**src/rtl/nmr_bstrm_pkg.sv**
```systemverilog
// Shared types for the NMR bitstream scan scheduler: FSM state encoding and PHASE width.
package nmr_bstrm_pkg;

   localparam int unsigned PHASE_WIDTH = 2;
   localparam int unsigned STATE_WIDTH = 3;

   typedef enum logic [STATE_WIDTH-1:0] {
      S_IDLE      = 3'd0,
      S_LAUNCH    = 3'd1,
      S_WAIT_ACK  = 3'd2,
      S_WAIT_DONE = 3'd3,
      S_TR_WAIT   = 3'd4,
      S_FINISH    = 3'd5
   } sched_state_e;

endpackage

```
**src/rtl/nmr_tr_timer.sv**
```systemverilog
// Repetition-delay down-counter; expire_o is a registered "count reached zero" flag
// so the scheduler can launch on the very cycle the delay runs out.
module nmr_tr_timer #(
   parameter int unsigned TR_WIDTH = 32
) (
   input  logic                clk,
   input  logic                rst_n,
   input  logic                load_i,
   input  logic                count_i,
   input  logic [TR_WIDTH-1:0] tr_cycles_i,
   output logic                expire_o
);

   logic [TR_WIDTH-1:0] cnt_q, cnt_d;
   logic                zero_q, zero_d;

   // Zero flag is precomputed one cycle ahead of the count it describes.
   always_comb begin
      cnt_d  = cnt_q;
      zero_d = zero_q;
      if (load_i) begin
         cnt_d  = tr_cycles_i;
         zero_d = (tr_cycles_i == '0);
      end else if (count_i && !zero_q) begin
         cnt_d  = cnt_q - TR_WIDTH'(1);
         zero_d = (cnt_q == TR_WIDTH'(1));
      end
   end

   always_ff @(posedge clk or negedge rst_n) begin
      if (!rst_n) begin
         cnt_q  <= '0;
         zero_q <= 1'b0;
      end else begin
         cnt_q  <= cnt_d;
         zero_q <= zero_d;
      end
   end

   assign expire_o = zero_q;

endmodule

```
**src/rtl/nmr_scan_sched.sv**
```systemverilog
// Scan scheduler: launches NUM_SCANS bitstream runs separated by TR_CYCLES idle cycles.
// Optional PHASE output (phase cycling) is built when NMR_SCAN_SCHED_PHASECYC_EN is defined.
module nmr_scan_sched
   import nmr_bstrm_pkg::*;
#(
   parameter int unsigned SCAN_WIDTH = 16,
   parameter int unsigned TR_WIDTH   = 32,
   parameter int unsigned BANK_WIDTH = 2
) (
   input  logic                  CLK,
   input  logic                  RST_N,
   input  logic                  GO,
   input  logic                  ABORT,
   input  logic [SCAN_WIDTH-1:0] NUM_SCANS,
   input  logic [TR_WIDTH-1:0]   TR_CYCLES,
   input  logic [BANK_WIDTH-1:0] BANK_IN,
   output logic                  BSTRM_START,
   input  logic                  BSTRM_DONE,
   output logic [BANK_WIDTH-1:0] BANK,
   output logic [SCAN_WIDTH-1:0] SCAN_IDX,
   output logic                  BUSY,
   output logic                  SCHED_DONE,
   output logic                  ABORTED
`ifdef NMR_SCAN_SCHED_PHASECYC_EN
   ,output logic [PHASE_WIDTH-1:0] PHASE
`endif
);

   sched_state_e          state_q, state_d;
   logic                  start_q, start_d;
   logic                  busy_q, busy_d;
   logic                  done_q, done_d;
   logic                  aborted_q, aborted_d;
   logic                  abort_pend_q, abort_pend_d;
   logic [SCAN_WIDTH-1:0] idx_q, idx_d;
   logic [SCAN_WIDTH-1:0] nscan_q, nscan_d;
   logic [TR_WIDTH-1:0]   tr_q, tr_d;
   logic [BANK_WIDTH-1:0] bank_q, bank_d;
   logic [PHASE_WIDTH-1:0] phase_q, phase_d;
   logic                  tr_load_c, tr_count_c, tr_expire;
   logic                  last_scan_c;

   nmr_tr_timer #(.TR_WIDTH(TR_WIDTH)) u_tr_timer (
      .clk         (CLK),
      .rst_n       (RST_N),
      .load_i      (tr_load_c),
      .count_i     (tr_count_c),
      .tr_cycles_i (tr_q),
      .expire_o    (tr_expire)
   );

   assign last_scan_c = (idx_q == (nscan_q - SCAN_WIDTH'(1)));

   // Next-state and registered-output logic.
   always_comb begin
      state_d      = state_q;
      start_d      = 1'b0;
      done_d       = 1'b0;
      busy_d       = busy_q;
      aborted_d    = aborted_q;
      abort_pend_d = abort_pend_q;
      idx_d        = idx_q;
      nscan_d      = nscan_q;
      tr_d         = tr_q;
      bank_d       = bank_q;
      phase_d      = phase_q;
      tr_load_c    = 1'b0;
      tr_count_c   = 1'b0;

      case (state_q)
         S_IDLE: begin
            if (GO && BSTRM_DONE) begin
               nscan_d      = NUM_SCANS;
               tr_d         = TR_CYCLES;
               bank_d       = BANK_IN;
               idx_d        = '0;
               phase_d      = '0;
               busy_d       = 1'b1;
               aborted_d    = 1'b0;
               abort_pend_d = 1'b0;
               if (NUM_SCANS == '0) begin
                  state_d = S_FINISH;
               end else begin
                  state_d = S_LAUNCH;
                  start_d = 1'b1;
               end
            end
         end
         S_LAUNCH: begin
            abort_pend_d = abort_pend_q | ABORT;
            state_d      = S_WAIT_ACK;
         end
         S_WAIT_ACK: begin
            abort_pend_d = abort_pend_q | ABORT;
            if (!BSTRM_DONE) state_d = S_WAIT_DONE;
         end
         // An abort seen while a bitstream runs is remembered and honoured at its end.
         S_WAIT_DONE: begin
            abort_pend_d = abort_pend_q | ABORT;
            if (BSTRM_DONE) begin
               if (last_scan_c || ABORT || abort_pend_q) begin
                  state_d   = S_FINISH;
                  aborted_d = ABORT | abort_pend_q;
               end else begin
                  tr_load_c = 1'b1;
                  state_d   = S_TR_WAIT;
               end
            end
         end
         S_TR_WAIT: begin
            if (ABORT) begin
               state_d   = S_FINISH;
               aborted_d = 1'b1;
            end else if (tr_expire) begin
               state_d = S_LAUNCH;
               start_d = 1'b1;
               idx_d   = idx_q + SCAN_WIDTH'(1);
               phase_d = phase_q + PHASE_WIDTH'(1);
            end else begin
               tr_count_c = 1'b1;
            end
         end
         S_FINISH: begin
            done_d  = 1'b1;
            busy_d  = 1'b0;
            state_d = S_IDLE;
         end
         default: state_d = S_IDLE;
      endcase
   end

   always_ff @(posedge CLK or negedge RST_N) begin
      if (!RST_N) begin
         state_q      <= S_IDLE;
         start_q      <= 1'b0;
         busy_q       <= 1'b0;
         done_q       <= 1'b0;
         aborted_q    <= 1'b0;
         abort_pend_q <= 1'b0;
         idx_q        <= '0;
         nscan_q      <= '0;
         tr_q         <= '0;
         bank_q       <= '0;
         phase_q      <= '0;
      end else begin
         state_q      <= state_d;
         start_q      <= start_d;
         busy_q       <= busy_d;
         done_q       <= done_d;
         aborted_q    <= aborted_d;
         abort_pend_q <= abort_pend_d;
         idx_q        <= idx_d;
         nscan_q      <= nscan_d;
         tr_q         <= tr_d;
         bank_q       <= bank_d;
         phase_q      <= phase_d;
      end
   end

   assign BSTRM_START = start_q;
   assign BUSY        = busy_q;
   assign SCHED_DONE  = done_q;
   assign ABORTED     = aborted_q;
   assign SCAN_IDX    = idx_q;
   assign BANK        = bank_q;

`ifdef NMR_SCAN_SCHED_PHASECYC_EN
   assign PHASE = phase_q;
`else
   // Phase counter has no consumer in this build.
   logic unused_phase;
   assign unused_phase = ^phase_q;
`endif

endmodule

```
**config.mk**
```make
export PLATFORM = ihp-sg13g2
export DESIGN_NAME = nmr_scan_sched
export DESIGN_NICKNAME = d
export VERILOG_FILES = /design/src/rtl/nmr_bstrm_pkg.sv /design/src/rtl/nmr_tr_timer.sv /design/src/rtl/nmr_scan_sched.sv
export SDC_FILE = /design/constraint.sdc
export NUM_CORES = 1
export LEC_CHECK = 0
export BUFFER_PORTS_ARGS = -buffer_cell sg13g2_buf_2
export CORE_ASPECT_RATIO = 1.5
export CORE_MARGIN = 20
export CORE_UTILIZATION = 42
export DETAILED_ROUTE_END_ITERATION = 16
export GPL_TIMING_DRIVEN = 1
export PLACE_DENSITY = 0.65
export SETUP_SLACK_MARGIN = 0.05
export SYNTH_ARGS = -nofsm -noshare
export SYNTH_HDL_FRONTEND = slang
export SYNTH_SLANG_ARGS = --single-unit
```
**constraint.sdc**
```tcl
create_clock -name CLK -period 2.8 [get_ports CLK]
set_input_delay 0 -clock CLK [delete_from_list [all_inputs] [get_ports CLK]]
set_output_delay 0 -clock CLK [all_outputs]
set_load 0.01 [all_outputs]
```
==> impl_metrics.toml <==
[status]
result_of_the_run = "finished with violations"
violations_in_the_final_reports = "fanout limit"

[floorplanning]
die_h_um = 234.1
initial_utilization_pct = 43.23
num_tap_cells = 0
core_um2 = 24400
die_width_um = 169.4
count_of_pins_on_the_block_boundary = 77
core.rowCount = 50
floorplan.die_area_um2 = 39660

[placement]
buffer_ports.inserted = 76
place.detailed.hpwl_mm = 17.67
routability_driven_placement_congestion_ratio = 0.5335

[worst_setup_path]
cp_buf_inv_count = 4
worst_path_dominant_cell_family = "simple AND/OR/NAND/NOR gates"
worst-endpoint-required_ps = 2980
critical-path-top-cell-by-count = "sg13g2_buf_1"
cp_slowest_cell = "sg13g2_nor4_2"
critical-path-max-stage-delay_ps = 330
r2r_slack_ps = 460
path_class = "flop to flop"
r2r-end = "u_tr_timer.cnt_q[2]"
cp_cell_sequence = "nor4_2 -> nand4_1 -> or3_1 -> a21oi_2 -> nand4_1 -> buf_1 -> buf_1 -> buf_1 -> buf_1 -> a21o_1 -> nand3_1"
setup.worst_path.start_class = "flop"
launch_point_of_the_worst_reg_to_reg_path = "nscan_q[1]"
critPathMaxFanout = 8
setup.worst_path.end_class = "flop"
critPathArrivalTime_ps = 2520
r2r.worst_path.cells = 11

[clock_tree]
cts.clk_slew.worst_paths_ps = 30
cts.sink_count = 107
cts.repair.resized = 0
tritoncts_clock_tree = "done"
ctsHtreeMaxLevel = 4
clkLatencyLatePin_ps = 300
clk_buf_depth = 2
cts.root.buffer_cell = "sg13g2_buf_8"
cts_inserted_buffers = 17

[routing]
detailedRoute.firstPassIterationCount = 4
route.detailed.wl_per_inst_um = 30.03
vias_cell = 6.679
drc_violations_left = 0
routed-via-count = 5043
drt-total-wl_mm = 22.68
detailedRoute.firstIterationViolations = 361
number_of_nets_with_antenna_violations_after_detailed_routing = 0

[synthesis]
syn-instance-count = 594
synth_top_area_share_pct = 49.69
synth.area.mux_share_pct = 11.18
synth-warning-count = 1
number_of_distinct_library_cell_variants_in_the_gate_level_netlist_after_synthesis = 32
net_count_of_the_mapped_netlist = 649
yosys.area.top_type = "sg13g2_dfrbpq_1"
netlist_area_um2 = 10550
largest_family_of_logic_cells_by_synthesized_area = "simple AND/OR/NAND/NOR gates"
synth_simple_gate_area_share_pct = 21.38
synthXorXnorAreaFrac_pct = 4.954
ff_latch_count_synth = 107
synth_area_per_cell_um2 = 17.76
synth_area_leaders = "sg13g2_dfrbpq_1 50%, sg13g2_mux2_1 11%, sg13g2_nor2_1 3.0%, sg13g2_nor4_1 2.9%, sg13g2_o21ai_1 2.8%"
synth_compound_gate_area_share_pct = 8.134
synth.yosys.seq_area_share_pct = 49.69

[sta]
period_needed_ps = 2345
fmaxAchievable_mhz = 426.5
setup_violations = 0
fanout_violations = 1
final-hold-violation-count = 0
setup_tns_ps = 0
period_share_pct = 83.75
unrepaired_setup_endpoints_after_global_routing = "false"
tightest_pin_transition_ps = 560.4
drv_slew = 0
clock_tree_skew_after_final_layout_ps = 9.502
maxSlewHeadroom_pct = 77.65

[hold_path]
worst_hold_path.num_cells = 3
timing.hold.worst.start = "GO"
min_to = "BUSY"
min_path_type = "input pin to flop"

[run]
maxcap_violations = 0

[global_route]
pin_count_of_the_biggest_net_entering_global_routing = 17
grt_pass1_vias = 5058
first_pass_grt_wire_length_mm = 35.19
overflow = 0
grt_antenna_before_repair = 0
grtUsageTotal_pct = 7.897

[power_and_ir_drop]
cellLeakagePower_nw = 811.3
post-layout-total-power_mw = 5.764
ir_worst_vdd_mv = 3.051
p_per_cell_area_nw_per_um2 = 447.0

[finish]
synthToLayoutAreaGrowth_pct = 22.24
drive_gt1_share_pct = 12.98
final_util_pct = 52.84
antennaDiodeCount = 0
layout.cells.most_common_list = "107 x sg13g2_dfrbpq_1, 77 x sg13g2_buf_2, 65 x sg13g2_mux2_1"
nNetsFinal = 807
most_frequent_standard_cell_in_the_layout_excluding_fill_and_tap_cells = "sg13g2_dfrbpq_1"
-- how the worst max path moves through the flow --
stage                from                    to  slack, ps  cells past startpoint
2_1_floorplan  nscan_q[1]  u_tr_timer.cnt_q[13]       1090                     10
3_3_place_gp   nscan_q[1]   u_tr_timer.cnt_q[6]        630                     11
3_5_place_dp   nscan_q[1]   u_tr_timer.cnt_q[9]        480                     10
4_1_cts        nscan_q[1]   u_tr_timer.cnt_q[2]        480                     11
5_1_grt        nscan_q[1]   u_tr_timer.cnt_q[2]        270                     11
6_report       nscan_q[1]   u_tr_timer.cnt_q[2]        460                     11
-- final cells by class --
class | count | area, um^2
clock buffers | 17 | 749.3
inverters | 30 | 163.3
fillers | 1317 | 11510
clock inverters | 5 | 27.22
repair buffers | 176 | 1898
flip-flops and latches | 107 | 5242
multi-input cells | 420 | 4815
-- worst reg2reg max path: stages (launching register included) --
cell,delay [ps]
sg13g2_dfrbpq_1,240
sg13g2_nor4_2,330
sg13g2_nand4_1,310
sg13g2_or3_1,220
sg13g2_a21oi_2,80
sg13g2_nand4_1,280
sg13g2_buf_1,180
sg13g2_buf_1,120
sg13g2_buf_1,130
sg13g2_buf_1,150
sg13g2_a21o_1,140
sg13g2_nand3_1,40
-- flip-flops by register name, indices dropped and copies added (netlist names) --
signal and count:
nscan_q 16, abort_pend_q 1, u_tr_timer.expire_o 1, BSTRM_START 1, state_q 3, ABORTED 1, BUSY 1, u_tr_timer.cnt_q 32
tr_q 32, SCAN_IDX 16, BANK 2, SCHED_DONE 1
-- power breakdown --
part / total, mW / switching [mW] / internal [mW]
clock network: 1.30 / 0.440 / 0.860
logic: 1.18 / 0.543 / 0.638
registers: 3.28 / 0.379 / 2.90
total: 5.76 / 1.36 / 4.40
-- cells in the mapped netlist --
cell	n
sg13g2_dfrbpq_1	107
sg13g2_mux2_1	65
sg13g2_nor2_1	44
sg13g2_nand2_1	41
sg13g2_o21ai_1	33
sg13g2_inv_1	30
sg13g2_buf_1	29
sg13g2_nand3_1	28
sg13g2_nor4_1	28
sg13g2_a21oi_1	19
sg13g2_xnor2_1	19
sg13g2_nor3_1	17
sg13g2_xor2_1	17
sg13g2_and3_1	16
sg13g2_a221oi_1	13
sg13g2_nand4_1	12
sg13g2_a21o_1	11
sg13g2_nand2b_1	11
sg13g2_and2_1	7
sg13g2_nand3b_1	7
sg13g2_or2_1	6
sg13g2_or4_1	6
sg13g2_nor2b_1	5
sg13g2_or3_1	5
sg13g2_a22oi_1	4
sg13g2_buf_2	3
sg13g2_buf_4	3
sg13g2_and4_1	2
sg13g2_buf_8	2
sg13g2_nor4_2	2
sg13g2_a21oi_2	1
sg13g2_nor3_2	1
-- stage by stage --
stage          instance area [um^2]  instances  hold slack, ps  setup slack [ps]
6_report                      12890        755           57.57             455.1
3_3_place_gp                  11250        680           175.9             634.5
4_1_cts                       12890        755           43.63             481.3
3_5_place_dp                  11250        680           184.7             475.5
5_1_grt                       12890        755           36.28             274.6
2_1_floorplan                 10550        594           95.57              1088
-- cell families (layout without fill, tap and decap cells) --
family                    after synthesis  in the layout
DFF                                   107            107
AOI/OAI and AO/OA                      81             81
xor gates and xnor gates               36             36
buffers and inverters                  67            228
muxes                                  65             65
and+or+nand+nor                       238            238
-- layer usage --
metal	vias to the layer above	wire length, um	track usage (%)
Metal2	2317	12770	22.42
Metal3	202	8493	10.18
Metal4	0	1412	0.5410
Metal5	-	0	0
Metal1	2524	-	-
-- timing repair --
action | 4_1_cts | 5_1_grt
hold buffers | 53 | 0
setup buffers | 0 | 0
hold endpoints to repair | 57 | 0
Power figures use the tool's default switching activity.
